$ cat config.mk
export PLATFORM = ihp-sg13g2
export DESIGN_NAME = s2mm_packet_arbiter
export DESIGN_NICKNAME = d
export VERILOG_FILES = /design/src/rtl/s2mm_arb_pkg.sv /design/src/rtl/s2mm_rr_pick.sv /design/src/rtl/s2mm_packet_arbiter.sv
export SDC_FILE = /design/constraint.sdc
export NUM_CORES = 1
export LEC_CHECK = 0
export BUFFER_PORTS_ARGS = -buffer_cell sg13g2_buf_1
export CORE_MARGIN = 22
export CORE_UTILIZATION = 40
export CTS_CLUSTER_DIAMETER = 80
export DETAILED_ROUTE_END_ITERATION = 8
export PLACE_DENSITY = 0.7
export SLEW_MARGIN = 25
export SYNTH_ARGS = -nofsm -noshare
export SYNTH_HDL_FRONTEND = slang
export SYNTH_SLANG_ARGS = --single-unit
$ cat constraint.sdc
create_clock -name clk_in -period 1.3 [get_ports clk_in]
set_clock_uncertainty 0.2 [all_clocks]
set_input_delay 0.26 -clock clk_in [delete_from_list [all_inputs] [get_ports clk_in]]
set_output_delay 0.26 -clock clk_in [all_outputs]
set_load 0.02 [all_outputs]
$ cat src/rtl/s2mm_arb_pkg.sv
// Shared types and helpers for the S2MM packet arbiter.
package s2mm_arb_pkg;

  typedef enum logic [1:0] {
    IDLE = 2'd0,
    ARB  = 2'd1,
    XFER = 2'd2
  } state_t;

  // Width of a counter able to hold 0 .. beats-1 (never narrower than 1 bit).
  function automatic int unsigned cnt_width(input int unsigned beats);
    return (beats > 1) ? $clog2(beats) : 1;
  endfunction

  // Legal parameter combinations for the arbiter.
  function automatic bit params_ok(input int unsigned axis_dw,
                                   input int unsigned fifo_dw,
                                   input int unsigned dest_w,
                                   input int unsigned num_ch,
                                   input int unsigned max_beats);
    return (fifo_dw <= axis_dw) && (num_ch >= 2) &&
           (num_ch <= (32'd1 << dest_w)) && (max_beats >= 2);
  endfunction

endpackage

$ cat src/rtl/s2mm_rr_pick.sv
// Combinational round-robin picker: first set req bit above rr_ptr, with wrap.
module s2mm_rr_pick
  import s2mm_arb_pkg::*;
#(
  parameter int unsigned N  = 2,
  parameter int unsigned IW = 1
) (
  input  logic [N-1:0]  req,
  input  logic [IW-1:0] rr_ptr,
  output logic [N-1:0]  gnt,
  output logic [IW-1:0] idx,
  output logic          any
);

  logic [IW-1:0] cand;

  // Scan rr_ptr+1 .. rr_ptr+N (mod N); the first requester found wins.
  always_comb begin
    gnt  = '0;
    idx  = '0;
    any  = 1'b0;
    cand = '0;
    for (int unsigned i = 1; i <= N; i++) begin
      cand = IW'((32'(rr_ptr) + i) % N);
      if (!any && req[cand]) begin
        gnt[cand] = 1'b1;
        idx       = cand;
        any       = 1'b1;
      end
    end
  end

endmodule

$ cat src/rtl/s2mm_packet_arbiter.sv
// Packet-granular round-robin arbiter feeding the MCDMA S2MM AXI-Stream port
// from NUM_CHANNELS FWFT FIFOs, with a beat limit and sticky truncation flags.
module s2mm_packet_arbiter
  import s2mm_arb_pkg::*;
#(
  parameter int unsigned AXIS_DATA_WIDTH = 32,
  parameter int unsigned FIFO_DATA_WIDTH = 32,
  parameter int unsigned AXIS_KEEP_WIDTH = AXIS_DATA_WIDTH / 8,
  parameter int unsigned AXIS_DEST_WIDTH = 4,
  parameter int unsigned NUM_CHANNELS    = 2,
  parameter int unsigned MAX_PKT_BEATS   = 1024
) (
  input  logic                                    clk_in,
  input  logic                                    rst_n_in,
  input  logic                                    SINK_AXIS_tready_in,
  output logic [AXIS_DATA_WIDTH-1:0]              SINK_AXIS_tdata_out,
  output logic [AXIS_DEST_WIDTH-1:0]              SINK_AXIS_tdest_out,
  output logic [AXIS_KEEP_WIDTH-1:0]              SINK_AXIS_tkeep_out,
  output logic                                    SINK_AXIS_tlast_out,
  output logic                                    SINK_AXIS_tuser_out,
  output logic                                    SINK_AXIS_tvalid_out,
  input  logic [NUM_CHANNELS*FIFO_DATA_WIDTH-1:0] fifo_data_in,
  input  logic [NUM_CHANNELS-1:0]                 fifo_not_empty_in,
  input  logic [NUM_CHANNELS-1:0]                 fifo_last_in,
  output logic [NUM_CHANNELS-1:0]                 fifo_r_stb_out,
  input  logic [NUM_CHANNELS-1:0]                 chan_en_in,
  input  logic [NUM_CHANNELS-1:0]                 trunc_clr_in,
  output logic [NUM_CHANNELS-1:0]                 grant_out,
  output logic                                    busy_out,
  output logic                                    pkt_done_out,
  output logic [NUM_CHANNELS-1:0]                 trunc_err_out
);

  localparam int unsigned   IW       = $clog2(NUM_CHANNELS);
  localparam int unsigned   CW       = cnt_width(MAX_PKT_BEATS);
  localparam logic [CW-1:0] LAST_CNT = CW'(MAX_PKT_BEATS - 1);

  if (!params_ok(AXIS_DATA_WIDTH, FIFO_DATA_WIDTH, AXIS_DEST_WIDTH,
                 NUM_CHANNELS, MAX_PKT_BEATS)) begin : g_param_check
    $error("s2mm_packet_arbiter: illegal parameter combination");
  end

  state_t                      state, state_nxt;
  logic [IW-1:0]               g_idx;
  logic [IW-1:0]               rr_ptr;
  logic [NUM_CHANNELS-1:0]     grant_q;
  logic [CW-1:0]               beat_cnt;
  logic [NUM_CHANNELS-1:0]     req;
  logic [NUM_CHANNELS-1:0]     pick_gnt;
  logic [IW-1:0]               pick_idx;
  logic                        pick_any;
  logic                        pop;
  logic                        eff_last;
  logic                        head_last;
  logic [AXIS_DATA_WIDTH-1:0]  head_data;
  logic                        tvalid_q;
  logic                        tlast_q;
  logic [AXIS_DATA_WIDTH-1:0]  tdata_q;
  logic [AXIS_DEST_WIDTH-1:0]  tdest_q;
  logic                        pkt_done_q;
  logic [NUM_CHANNELS-1:0]     trunc_err_q;

  assign req = chan_en_in & fifo_not_empty_in;

  s2mm_rr_pick #(
    .N  (NUM_CHANNELS),
    .IW (IW)
  ) u_pick (
    .req    (req),
    .rr_ptr (rr_ptr),
    .gnt    (pick_gnt),
    .idx    (pick_idx),
    .any    (pick_any)
  );

  // State register.
  always_ff @(posedge clk_in or negedge rst_n_in) begin
    if (!rst_n_in) state <= IDLE;
    else           state <= state_nxt;
  end

  // Next-state logic: a grant is held from first beat until the eff_last pop.
  always_comb begin
    state_nxt = state;
    unique case (state)
      IDLE:    if (|req) state_nxt = ARB;
      ARB:     state_nxt = pick_any ? XFER : IDLE;
      XFER:    if (pop && eff_last) state_nxt = ARB;
      default: state_nxt = IDLE;
    endcase
  end

  // Output/pop decode from registered state and the granted FIFO head.
  always_comb begin
    head_data                        = '0;
    head_data[FIFO_DATA_WIDTH-1:0]   = fifo_data_in[g_idx*FIFO_DATA_WIDTH +: FIFO_DATA_WIDTH];
    head_last                        = fifo_last_in[g_idx];
    eff_last                         = head_last | (beat_cnt == LAST_CNT);
    pop            = (state == XFER) && fifo_not_empty_in[g_idx] &&
                     (!tvalid_q || SINK_AXIS_tready_in);
    fifo_r_stb_out = '0;
    if (pop) fifo_r_stb_out[g_idx] = 1'b1;
    grant_out      = (state == XFER) ? grant_q : '0;
    busy_out       = (state == XFER);
  end

  // Grant bookkeeping: capture the pick in ARB, count beats, advance rr_ptr at packet end.
  always_ff @(posedge clk_in or negedge rst_n_in) begin
    if (!rst_n_in) begin
      g_idx    <= '0;
      grant_q  <= '0;
      beat_cnt <= '0;
      rr_ptr   <= IW'(NUM_CHANNELS - 1);
    end else begin
      if (state == ARB && pick_any) begin
        g_idx    <= pick_idx;
        grant_q  <= pick_gnt;
        beat_cnt <= '0;
      end else if (pop) begin
        beat_cnt <= beat_cnt + CW'(1);
        if (eff_last) rr_ptr <= g_idx;
      end
    end
  end

  // AXIS output register: load on pop, drop valid once accepted without a refill.
  always_ff @(posedge clk_in or negedge rst_n_in) begin
    if (!rst_n_in) begin
      tvalid_q <= 1'b0;
      tlast_q  <= 1'b0;
      tdata_q  <= '0;
      tdest_q  <= '0;
    end else if (pop) begin
      tvalid_q <= 1'b1;
      tlast_q  <= eff_last;
      tdata_q  <= head_data;
      tdest_q  <= AXIS_DEST_WIDTH'(g_idx);
    end else if (SINK_AXIS_tready_in) begin
      tvalid_q <= 1'b0;
    end
  end

  // Status: packet-done pulse and sticky truncation flags (set beats clear).
  always_ff @(posedge clk_in or negedge rst_n_in) begin
    if (!rst_n_in) begin
      pkt_done_q  <= 1'b0;
      trunc_err_q <= '0;
    end else begin
      pkt_done_q  <= pop && eff_last;
      trunc_err_q <= (trunc_err_q & ~trunc_clr_in) |
                     ((pop && eff_last && !head_last) ? grant_q : '0);
    end
  end

  assign SINK_AXIS_tdata_out  = tdata_q;
  assign SINK_AXIS_tdest_out  = tdest_q;
  assign SINK_AXIS_tkeep_out  = '1;
  assign SINK_AXIS_tlast_out  = tlast_q;
  assign SINK_AXIS_tuser_out  = 1'b0;
  assign SINK_AXIS_tvalid_out = tvalid_q;
  assign pkt_done_out         = pkt_done_q;
  assign trunc_err_out        = trunc_err_q;

endmodule

==> reports/results.txt, run 1 <==
Synthesis inferred 53 register bits. In the post-synthesis netlist, the biggest area contributors are sg13g2_dfrbpq_1 54%, sg13g2_a21oi_1 7.6%, sg13g2_o21ai_1 7.6%. The first global-routing pass estimated 17.61 mm of wire. At the end of routability-driven placement, the weighted congestion stood at 0.5956. The detailed router finished its first iteration with 59 violations. The checks that failed: setup timing.

The post-placement cell count is 443. The endpoint of the worst setup timing path was fifo_r_stb_out[1]. The logs give 2 for the maximum buffer depth of the clock tree and 292 for the count of mapped cells out of synthesis. The synthesis warning total came out at 1. From synthesis to final layout, the design area changed by 34.47%. The number of antenna violations at the first check in global routing was 0; the number of buffers and inverters on the critical path was 2. The tools report the setup slack after layout as -0.08926 ns. The ratio of cells with drive above 1 in the final layout is 0.1207, and the number of max-fanout violations in the final report is 0. The worst register-to-register path ends at beat_cnt[4]. The total overflow left after global routing is 0. The vertical extent of the die is 153.3 µm. The final count of hold timing violations is 0, and the number of cells in the finished layout apart from fillers is 464. Wires add up to 11.74 mm. The pin slew with the least headroom to its limit is 0.2387 ns, and the static leakage is 358.6 nW. For the number of detailed-route iterations in the first pass, the log shows 4. For this floorplan the total number of well-tap instances is 0.

The routed layout has 2490 vias. The most common library cell in the layout ignoring fill and taps was sg13g2_buf_1. The tools report the area of the mapped netlist as 0.004779 mm². Setup slack on the worst reg-to-reg path comes out at 0.02 ns.

In the final design database the tool counted 538 nets. The family of cells with the greatest summed delay on the critical path was simple AND/OR/NAND/NOR gates. The per-cell via count in the routed design works out to 5.366. The top-area cell type share of the netlist area was 0.5433.

The largest driver fanout on the critical path was 5. After floorplanning, the core was sized to cover 0.01153 mm². The count of buffers added on input and output ports is 117.

The number of design rule violations left after detail routing is 0. The time the worst path needs with I/O delays and setup is 1.389 ns. In this run the core area contains 28 standard-cell rows. The run gives 0 as the max capacitance violation total.

TritonCTS built the clock tree. Cell seen most often among critical-path stages: sg13g2_buf_8. For the worst flop-to-flop path, the logic depth is 7. HPWL after detailed placement: 9.638 mm. The slowest stage of the critical path is the sg13g2_dfrbpq_2 cell.

The tools report the sum of negative setup slack as -0.2571 ns. Setup repair after global routing could not meet its margin everywhere. The critical path is of the register to primary output type. The number of buffers created by CTS is 9.

The residual antenna-violating net count after detailed routing was 0; the power per unit of standard cell area was 910.7 mW/mm². The run gives 0.5433 as the portion of the post-synthesis area used by sequential elements. The tools report the maximum clock rate as 719.8 MHz.

The H-tree level count was 3; the number of placed I/O pins was 126. For the worst-skew pair, the clock arrives at the later sink with an insertion delay of 0.23 ns. The tools report the effective utilization at floorplan as 0.4144. The tools report the post-synthesis cell type count as 29. sg13g2_dfrbpq_1 takes more of the synthesized area than any other cell. The relative slew slack was 0.9048. Clock tree synthesis selected as its root buffer the cell sg13g2_buf_4. The total power was 5.853 mW; the global routing usage summed across all routing layers was 0.06711.

The logs give 0.84 ns for the required time reported for the critical path endpoint and 2659 for the number of global-route vias before repair. Averaged over all synthesized cells, the footprint is 16.37 µm². Dividing the detail-routed wire length by the instance count gives 25.29 µm.

Class of the tightest hold or removal check: primary input to register. The chip width was 153.3 µm. The tools report the origin of the worst setup path as state[1]. After clock tree synthesis, the clock-pin slew on the worst setup and hold paths is 0.05 ns. The antenna diode count is 0.

STA classifies the critical path endpoint as a primary output. The number of hold buffers added after cts is 0. The most used flip-flop cell after synthesis is sg13g2_dfrbpq_1.

The maximum number of pins on one net before global-route repair was 9. Max-slew violation total from the final report: 0. The delay of the slowest cell on the worst path is 0.20 ns. In this run the critical register-to-register path is launched from state[1].

The critical path goes through nor2b_2 > buf_8 > and4_1 > buf_8. In this run the number of cells on the critical path is 4. The die outline area came out at 0.02350 mm². Nature of the critical path startpoint: a register.

Data arrives at the worst endpoint at 0.93 ns. The fraction of the cycle the final worst path needs works out to 1.069. The flow ran to the end, but the final reports show violations. The top cell types in the final layout, fill and taps aside, are 143 x sg13g2_buf_1, 51 x sg13g2_dfrbpq_1, 40 x sg13g2_o21ai_1, 39 x sg13g2_a21oi_1, 36 x sg13g2_and2_1. The clock drives 53 sinks.

The worst-case IR drop observed on VDD is 0.01139 V. Setup violations remaining at the end of the flow were counted as 4.
[state kept, by name (all words and copies together), names as in the netlist]
name,cells
SINK_AXIS_tdest_out,1
SINK_AXIS_tdata_out,32
grant_q,1
trunc_err_out,2
beat_cnt,10
rr_ptr,1
SINK_AXIS_tvalid_out,1
state,2
pkt_done_out,1
g_idx,1
SINK_AXIS_tlast_out,1
[kinds of logic after synthesis]
| family | after synthesis | synth area share |
|---|---|---|
| other | 2 | 0.003037 |
| muxes | 5 | 0.01936 |
| buffers and inverters | 35 | 0.05505 |
| DFF | 53 | 0.5433 |
| and+or+nand+nor | 110 | 0.2081 |
| xor gates and xnor gates | 2 | 0.006074 |
| AOI/OAI and AO/OA | 85 | 0.1651 |
[cells in the mapped netlist (2+ instances only)]
master	count
sg13g2_nand2b_1	5
sg13g2_inv_1	9
sg13g2_or2_1	2
sg13g2_a21oi_1	40
sg13g2_nand3_1	6
sg13g2_o21ai_1	40
sg13g2_a21o_1	3
sg13g2_or3_1	3
sg13g2_and3_1	2
sg13g2_nor2b_1	2
sg13g2_nand2_1	34
sg13g2_nor2_1	6
sg13g2_and2_1	36
sg13g2_nand4_1	5
sg13g2_buf_1	20
sg13g2_buf_2	5
sg13g2_and4_1	5
sg13g2_xnor2_1	2
sg13g2_dfrbpq_1	53
sg13g2_mux2_1	4
sg13g2_nand3b_1	2
[area by class of cell]
| cell class | instances | area [µm²] |
|---|---|---|
| fillers | 638 | 5106 |
| flip-flops and latches | 53 | 2600 |
| multi-input cells | 202 | 1927 |
| repair buffers | 180 | 1644 |
| clock buffers | 9 | 130.6 |
| tie cells | 8 | 58.06 |
| inverters | 9 | 50.80 |
| clock inverters | 3 | 16.33 |
[where the power goes]
part | internal (mW) | switching [mW] | total [mW]
clock | 0.262 | 0.335 | 0.597
combinational | 0.867 | 1.18 | 2.05
sequential | 3.02 | 0.190 | 3.21
[worst min path at each step]
stage | from | to | slack (ns) | cells past startpoint
final | trunc_clr_in[1] | trunc_err_out[1] | 0.01 | 3
after global routing | trunc_clr_in[1] | trunc_err_out[1] | 0.005 | 3
after CTS | trunc_clr_in[1] | trunc_err_out[1] | 0.002 | 3
after global placement | SINK_AXIS_tdata_out[6] | SINK_AXIS_tdata_out[6] | 0.07 | 2
after floorplan | state[0] | state[0] | 0.05 | 1
after detailed placement | SINK_AXIS_tdata_out[21] | SINK_AXIS_tdata_out[21] | 0.07 | 2
[layer usage]
metal	global-route usage	vias up	wire (µm)
Metal2	0.1563	1097	6018
Metal4	0	0	128
Metal5	0	-	0
Metal3	0.1164	27	5588
Metal1	-	1366	-
[what timing repair did]
item / in CTS / in global routing
resized for setup: 13 / 23
endpoints found under the setup margin: 5 / 45
endpoints found under the hold margin: 0 / 0
pin swaps: 2 / 7
cloned: 0 / 0
setup buffers: 4 / 5
[tightest hold or removal path, stage by stage]
cell and delay (ns):
sg13g2_buf_1 0.05, sg13g2_nand2b_1 0.07, sg13g2_o21ai_1 0.04
[metrics by stage]
step / utilization / hold WS [ns] / area, µm² / setup WS (ns)
3_5_place_dp: 0.5206 / 0.07444 / 6004 / -0.04932
6_report: 0.5573 / 0.01204 / 6427 / -0.08926
4_1_cts: 0.5420 / 0.001812 / 6251 / -0.07750
3_3_place_gp: 0.5206 / 0.07121 / 6004 / -0.006128
5_1_grt: 0.5573 / 0.004666 / 6427 / -0.1467
2_1_floorplan: - / 0.05203 / 4823 / 0.007148
Note: power is estimated with default switching activity, not from simulation.
==> run 2: changes to the inputs <==
--- a/config.mk
+++ b/config.mk
@@ -11,6 +11,7 @@
 export CTS_CLUSTER_DIAMETER = 80
 export DETAILED_ROUTE_END_ITERATION = 8
 export PLACE_DENSITY = 0.7
+export REMOVE_ABC_BUFFERS = 1
 export SLEW_MARGIN = 25
 export SYNTH_ARGS = -nofsm -noshare
 export SYNTH_HDL_FRONTEND = slang
==> reports/results.txt, run 2 (synthesized netlist as in run 1, its figures left out) <==
The flow ran to the end, but the final reports show violations. Violations in the final reports: setup timing (unchanged). The number of cells on the worst reg-to-reg path is 7 (unchanged). The time the worst path needs with I/O delays and setup works out to 1.376 ns (was 1.389 ns). Root buffer cell: sg13g2_buf_4 (unchanged). The number of design rule violations left after detail routing came out at 0 (unchanged).

The area growth from synthesis to layout was 33.07% (was 34.47%). The number of placed I/O pins came out at 126 (unchanged). Clock slew at the register clock pins of the worst setup and hold paths: 0.05 ns (about the same). The arrival time of the worst setup path was 0.92 ns (was 0.93 ns); the clock latency on the worst-skew pair was 0.24 ns (was 0.23 ns). Pin slew with the least headroom to its limit: 0.2474 ns (was 0.2387 ns). TritonCTS built the clock tree. For the violation count after the first detailed-routing iteration, the log shows 82 (was 59). The most common library cell in the layout ignoring fill and taps is sg13g2_buf_1 (unchanged). The run gives 0.001925 mm² (was 0.001927 mm²) as the area of the multi-input gates. The number of detailed-route iterations in the first pass is 4 (unchanged), and the die outline area is 0.02350 mm² (unchanged). Critical path cell sequence: nor2b_2 > buf_2 > and4_1 > buf_8 (was nor2b_2 > buf_8 > and4_1 > buf_8).

The number of global-route vias before repair was 2718 (was 2659). Number of well-tap cells placed: 0 (unchanged). Category of the critical setup timing path: register to primary output (unchanged). The tools report the setup slack after layout as -0.07565 ns (was -0.08926 ns). The HPWL after detailed placement is 9.756 mm (was 9.638 mm), and the weighted congestion reported at the end of routability-driven placement is 0.5668 (was 0.5956).

The largest driver fanout on the critical path works out to 3 (was 5). The number of nets in the layout is 543 (was 538), and the number of port buffers is 117 (unchanged). The number of hold buffers added after cts is 0 (unchanged).

The flip-flop count of the largest register after layout is 32 (unchanged), and the chip width is 153.3 µm (unchanged). The global-route wire length before repair was 17.52 mm (was 17.61 mm); the residual overflow from global routing was 0 (unchanged). The average detailed-routed wire length per instance is 24.54 µm (was 25.29 µm), and the wire length on Metal2 is 5.696 mm (was 6.018 mm). The H-tree level count was 3 (unchanged); the ratio of cells with drive above 1 in the final layout was 0.1066 (was 0.1207). The maximum VDD drop is 0.008037 V (was 0.01139 V), and the number of max-fanout violations in the final report is 0 (unchanged). The number of antenna violations at the first check in global routing is 0 (unchanged).

The maximum buffer depth of the clock tree was 2 (unchanged). The kind of end point of the critical path was a primary output (unchanged). Commonest non-fill, non-tap cells in the layout: 153 x sg13g2_buf_1, 52 x sg13g2_dfrbpq_1, 40 x sg13g2_o21ai_1, 40 x sg13g2_a21oi_1, 36 x sg13g2_and2_1 (was 143 x sg13g2_buf_1, 51 x sg13g2_dfrbpq_1, 40 x sg13g2_o21ai_1, 39 x sg13g2_a21oi_1, 36 x sg13g2_and2_1). The effective utilization at floorplan was 0.4144 (unchanged). The number of cells on the critical path works out to 4 (unchanged). The run gives 0.006087 mm² (was 0.006004 mm²) as the area after detailed placement. The tools report the wire length on Metal3 as 5.754 mm (was 5.588 mm). The tools report the row count as 28 (unchanged).

The area taken by flip-flops and latches is 0.002598 mm² (was 0.002600 mm²). The cell depth of the worst min-delay path was 3 (unchanged). Maximum number of pins on one net before global-route repair: 9 (unchanged). The class of the tightest hold or removal check was primary input to register (unchanged).

The routed length on Metal4 was 59 µm (was 128 µm); the final count of hold timing violations was 0 (unchanged). The fraction of the cycle the final worst path needs came out at 1.058 (was 1.069). The number of buffers and inverters on the critical path came out at 2 (unchanged). The vertical extent of the die was 153.3 µm (unchanged); the number of clock sinks was 53 (unchanged).

The maximum clock rate came out at 726.9 MHz (was 719.8 MHz). The final-layout fill cell count was 658 (was 638); the final number of setup-violating endpoints was 4 (unchanged). The required time reported for the critical path endpoint is 0.84 ns (about the same). The sum of routed wire length over all layers was 11.51 mm (was 11.74 mm).

The run gives 0.06728 (was 0.06711) as the global routing usage summed across all routing layers. The tools report the nature of the critical path startpoint as a register (unchanged). The max-slew violation total from the final report is 0 (unchanged).

The run gives 0 (unchanged) as the max capacitance violation total. The family of cells with the greatest summed delay on the critical path is simple AND/OR/NAND/NOR gates (unchanged). The tools report the static leakage as 355.4 nW (was 358.6 nW). The delay of the slowest cell on the worst path is 0.19 ns (was 0.20 ns), and the power per unit of standard cell area is 915.6 mW/mm² (was 910.7 mW/mm²). The per-cell via count in the routed design is 5.330 (was 5.366), and the antenna diode count is 0 (unchanged).

The logs give 0.006359 mm² (was 0.006427 mm²) for the design area and 2500 (was 2490) for the via total after detailed routing. The relative slew slack is 0.9013 (was 0.9048). The area of the placeable core was 0.01153 mm² (unchanged); the total power was 5.823 mW (was 5.853 mW). The residual antenna-violating net count after detailed routing was 0 (unchanged).

Setup repair after global routing could not meet its margin everywhere. Cell with the biggest individual delay on the critical path: sg13g2_dfrbpq_1 (was sg13g2_dfrbpq_2). Internal reg-to-reg setup slack: 0.01 ns (was 0.02 ns). The number of buffers created by CTS came out at 9 (unchanged).
==> run 2: changes by cell type in the layout (fill, tap and decap cells not counted), sizes merged <==
| cell | delta |
|---|---|
| buf | +5 |
==> run 2: stage by stage <==
step | setup WS (ns) | setup TNS [ns] | std cells | utilization | hold WS (ns)
floorplan | -1.602 | -55.95 | 272 | - | 0.05203
global route | -0.1514 | -0.8551 | 469 | 0.5514 | 0.0003357
CTS | -0.08779 | -0.2618 | 468 | 0.5472 | 0.008720
global placement | -0.02057 | -0.05621 | 454 | 0.5278 | 0.07042
detailed placement | -0.04786 | -0.5252 | 454 | 0.5278 | 0.07433
finish | -0.07565 | -0.1807 | 469 | 0.5514 | 0.01734
==> run 2: worst paths after layout <==
| check | startpoint | end |
|---|---|---|
| worst max-delay path | state[1] | fifo_r_stb_out[0] |
| worst min-delay path | trunc_clr_in[1] | trunc_err_out[1] |
| worst max register to register | state[1] | beat_cnt[2] |
| worst min register to register | SINK_AXIS_tdata_out[27] | SINK_AXIS_tdata_out[27] |
| max in group asynchronous | rst_n_in | SINK_AXIS_tdata_out[27] |
| min in group asynchronous | rst_n_in | SINK_AXIS_tdata_out[18] |
==> run 2: layout make-up <==
| class | count | area share |
|---|---|---|
| Clock buffer | 9 | 0.02054 |
| Clock inverter | 3 | 0.002568 |
| Inverter | 9 | 0.007989 |
| Multi-Input combinational cell | 202 | 0.3027 |
| Sequential cell | 53 | 0.4086 |
| Tie cell | 8 | 0.009130 |
| Timing Repair Buffer | 185 | 0.2485 |
==> run 2: worst register-to-register path, stage delays in order, from the launching register on <==
cell             delay, ns
sg13g2_dfrbpq_1       0.19
sg13g2_nor2b_2        0.12
sg13g2_buf_1          0.11
sg13g2_buf_1          0.09
sg13g2_and4_2         0.21
sg13g2_buf_8          0.09
sg13g2_nand3b_1       0.08
sg13g2_a21oi_1        0.09
==> run 2: where the power goes <==
part	total, mW	switching, mW	internal [mW]
logic	2.01	1.16	0.844
clock network	0.608	0.345	0.262
registers	3.21	0.195	3.01
total	5.82	1.70	4.12
==> run 2: routing by layer <==
layer | share of wire | vias up | global-route usage
Metal1 | - | 1377 | -
Metal2 | 0.49 | 1101 | 0.1532
Metal3 | 0.50 | 22 | 0.1193
Metal4 | 0.0051 | 0 | 0
Metal5 | 0 | - | 0
==> run 2: timing repair <==
item	4_1_cts	5_1_grt
setup buffers	3	1
pin swaps	2	4
hold endpoints to repair	0	0
cloned	0	0
resized for setup	12	8
endpoints found under the setup margin	9	41
==> run 3: changes to the inputs <==
--- a/config.mk
+++ b/config.mk
@@ -6,6 +6,7 @@
 export NUM_CORES = 1
 export LEC_CHECK = 0
 export BUFFER_PORTS_ARGS = -buffer_cell sg13g2_buf_1
+export CORE_ASPECT_RATIO = 0.8
 export CORE_MARGIN = 22
 export CORE_UTILIZATION = 40
 export CTS_CLUSTER_DIAMETER = 80
==> reports/results.txt, run 3 (synthesized netlist as in run 1, its figures left out) <==
Via total after detailed routing: 2503 (was 2500). By instance count, the cell type seen most on the critical path is sg13g2_buf_8. The number of cells in the finished layout apart from fillers was 467 (was 469); the fraction of the cycle the final worst path needs was 1.046 (was 1.058). The tools report the final worst hold slack as 0.01661 ns (was 0.01734 ns). The HPWL after detailed placement was 9.662 mm (was 9.756 mm); the area growth from synthesis to layout was 35.57% (was 33.07%). Pin slew with the least headroom to its limit: 0.2066 ns (was 0.2474 ns). The maximum number of pins on one net before global-route repair came out at 9 (unchanged).

The antenna diode count was 0 (unchanged). The clock latency on the worst-skew pair is 0.23 ns (was 0.24 ns). The cell with the biggest individual delay on the critical path is sg13g2_dfrbpq_1 (unchanged).

The power per unit of standard cell area was 925.2 mW/mm² (was 915.6 mW/mm²); the number of placed I/O pins was 126 (unchanged). The final count of hold timing violations is 0 (unchanged). The average detailed-routed wire length per instance works out to 25.10 µm (was 24.54 µm). TritonCTS built the clock tree. The largest driver fanout on the critical path was 7 (was 3); the final number of setup-violating endpoints was 39 (was 4). The max capacitance violation total came out at 0 (unchanged).

The max-slew violation total from the final report is 0 (unchanged). The logs give 0 (unchanged) for the residual antenna-violating net count after detailed routing and 1.744 mW (was 1.703 mW) for the total net switching power. The run finished, with violations left.

The vertical extent of the die was 141.8 µm (was 153.3 µm); the number of clock sinks was 53 (unchanged). Violations in the final reports: setup timing (unchanged). Die outline area: 0.02356 mm² (was 0.02350 mm²). The tools report the root buffer cell as sg13g2_buf_4 (unchanged). The run gives 117 (was 82) as the violation count after the first detailed-routing iteration. The tools report the maximum VDD drop as 0.009398 V (was 0.008037 V).

The tools report the maximum clock rate as 735.7 MHz (was 726.9 MHz). The design area is 0.006479 mm² (was 0.006359 mm²), and the internal power consumption is 4.250 mW (was 4.120 mW). Critical path cell sequence: nor2b_2 > buf_2 > buf_8 > nand3_1 > buf_8 > buf_8 > or3_1 > a21oi_1 (was nor2b_2 > buf_2 > and4_1 > buf_8). The relative contribution of sequential cells to total power was 0.533 (was 0.551). Commonest non-fill, non-tap cells in the layout: 141 x sg13g2_buf_1, 52 x sg13g2_dfrbpq_1, 40 x sg13g2_o21ai_1, 40 x sg13g2_a21oi_1, 36 x sg13g2_and2_1 (was 153 x sg13g2_buf_1, 52 x sg13g2_dfrbpq_1, 40 x sg13g2_o21ai_1, 40 x sg13g2_a21oi_1, 36 x sg13g2_and2_1).

The run gives 11.72 mm (was 11.51 mm) as the sum of routed wire length over all layers. The clock slew at the register clock pins of the worst setup and hold paths works out to 0.05 ns (about the same). The number of hold buffers added after cts is 0 (unchanged).

The H-tree level count is 3 (unchanged). Class of the tightest hold or removal check: primary input to register (unchanged). The number of port buffers was 117 (unchanged); the share of total power consumed by net switching was 0.2909 (was 0.2925). Global routing usage summed across all routing layers: 0.06579 (was 0.06728). Flip-flop count of the largest register after layout: 32 (unchanged). The number of global-route vias before repair was 2711 (was 2718); the number of detailed-route iterations in the first pass was 4 (unchanged). The run gives 0.006017 mm² (was 0.006087 mm²) as the area after detailed placement. The required time reported for the critical path endpoint was 1.21 ns (was 0.84 ns); the number of max-fanout violations in the final report was 0 (unchanged). The delay of the slowest cell on the worst path came out at 0.19 ns (about the same). The number of cells on the worst reg-to-reg path works out to 8 (was 7). The nature of the critical path startpoint was a register (unchanged).

The kind of end point of the critical path is a register (was a primary output). The global-route wire length before repair is 17.54 mm (was 17.52 mm). The run gives 0 (unchanged) as the residual overflow from global routing. For the arrival time of the worst setup path, the log shows 1.27 ns (was 0.92 ns).

The final standard cell utilization of the core was 0.5624 (was 0.5514). The number of design rule violations left after detail routing was 0 (unchanged); the weighted congestion reported at the end of routability-driven placement was 0.5575 (was 0.5668). Most common library cell in the layout ignoring fill and taps: sg13g2_buf_1 (unchanged). Maximum buffer depth of the clock tree: 2 (unchanged). The worst setup slack before clock tree synthesis was -0.05416 ns (was -0.04786 ns); the total power was 5.994 mW (was 5.823 mW). The number of well-tap cells placed was 0 (unchanged). The number of nets in the layout was 541 (was 543); the time the worst path needs with I/O delays and setup was 1.359 ns (was 1.376 ns). The tools report the sum of negative setup slack as -0.8294 ns (was -0.1807 ns). The run gives -0.05917 ns (was -0.07565 ns) as the setup slack after layout.

The effective utilization at floorplan is 0.4148 (was 0.4144). The clock network fraction of design power was 0.101 (was 0.104); the per-cell via count in the routed design was 5.360 (was 5.330). The chip width came out at 166.2 µm (was 153.3 µm). The cell depth of the worst min-delay path is 3 (unchanged), and the number of antenna violations at the first check in global routing is 0 (unchanged). The relative slew slack is 0.9176 (was 0.9013), and the static leakage is 354.9 nW (was 355.4 nW). The tools report the post-placement cell count as 445 (was 454). Category of the critical setup timing path: register to register (was register to primary output).

The tools report the area of the placeable core as 0.01152 mm² (was 0.01153 mm²). The tools report the row count as 25 (was 28). For the number of buffers created by CTS, the log shows 9 (unchanged). Setup repair after global routing could not meet its margin everywhere.

The tools report the power share of the combinational group as 0.366 (was 0.345). The ratio of cells with drive above 1 in the final layout came out at 0.1285 (was 0.1066).
## run 3: changes by cell type in the layout (fill, tap and decap cells not counted), sizes merged
| cell | previous run | this run |
|---|---|---|
| buf | 194 | 192 |
## run 3: path summary, 6_finish.rpt
check / from / endpoint / slack (ns)
min in group asynchronous: rst_n_in / SINK_AXIS_tdata_out[17] / 0.11
min: trunc_clr_in[0] / trunc_err_out[0] / 0.02
max: state[1] / beat_cnt[4] / -0.06
min reg2reg: SINK_AXIS_tdata_out[8] / SINK_AXIS_tdata_out[8] / 0.08
max in group asynchronous: rst_n_in / state[0] / 0.48
max reg2reg: state[1] / beat_cnt[4] / -0.06
## run 3: final cells by class
class	instances	area (µm²)
fill	644	5042
sequential	53	2598
multi-input combinational	202	1923
timing repair buffer	183	1698
clock buffer	9	130.6
tie	8	58.06
inverter	9	54.43
clock inverter	3	16.33
## run 3: critical path: cells and delay by family, from the launching register on
kind | cells | cell delay (ns)
AND/OR/NAND/NOR | 3 | 0.38
flip-flops | 1 | 0.19
AO/OA/AOI/OAI | 1 | 0.08
buffers and inverters | 4 | 0.40
## run 3: power by group through the flow
stage               clock, mW  combinational (mW)  sequential (mW)
floorplan                   0               0.749             3.52
global route            0.672                2.42             3.24
global placement            0                1.91             3.22
finish                  0.603                2.20             3.19
detailed placement          0                1.97             3.23
CTS                     0.618                2.17             3.20
## run 3: what timing repair did
item,4_1_cts,5_1_grt
setup endpoints to repair,6,47
pin swaps,5,8
resized for setup,26,13
setup buffers,8,2
## run 3: layer usage
| metal | vias to the layer above | routed length [µm] | part of all wire | track usage |
|---|---|---|---|---|
| Metal4 | 0 | 113 | 0.0096 | 0 |
| Metal2 | 1114 | 6307 | 0.54 | 0.1589 |
| Metal1 | 1368 | - | - | - |
| Metal5 | - | 0 | 0 | 0 |
| Metal3 | 21 | 5302 | 0.45 | 0.1106 |
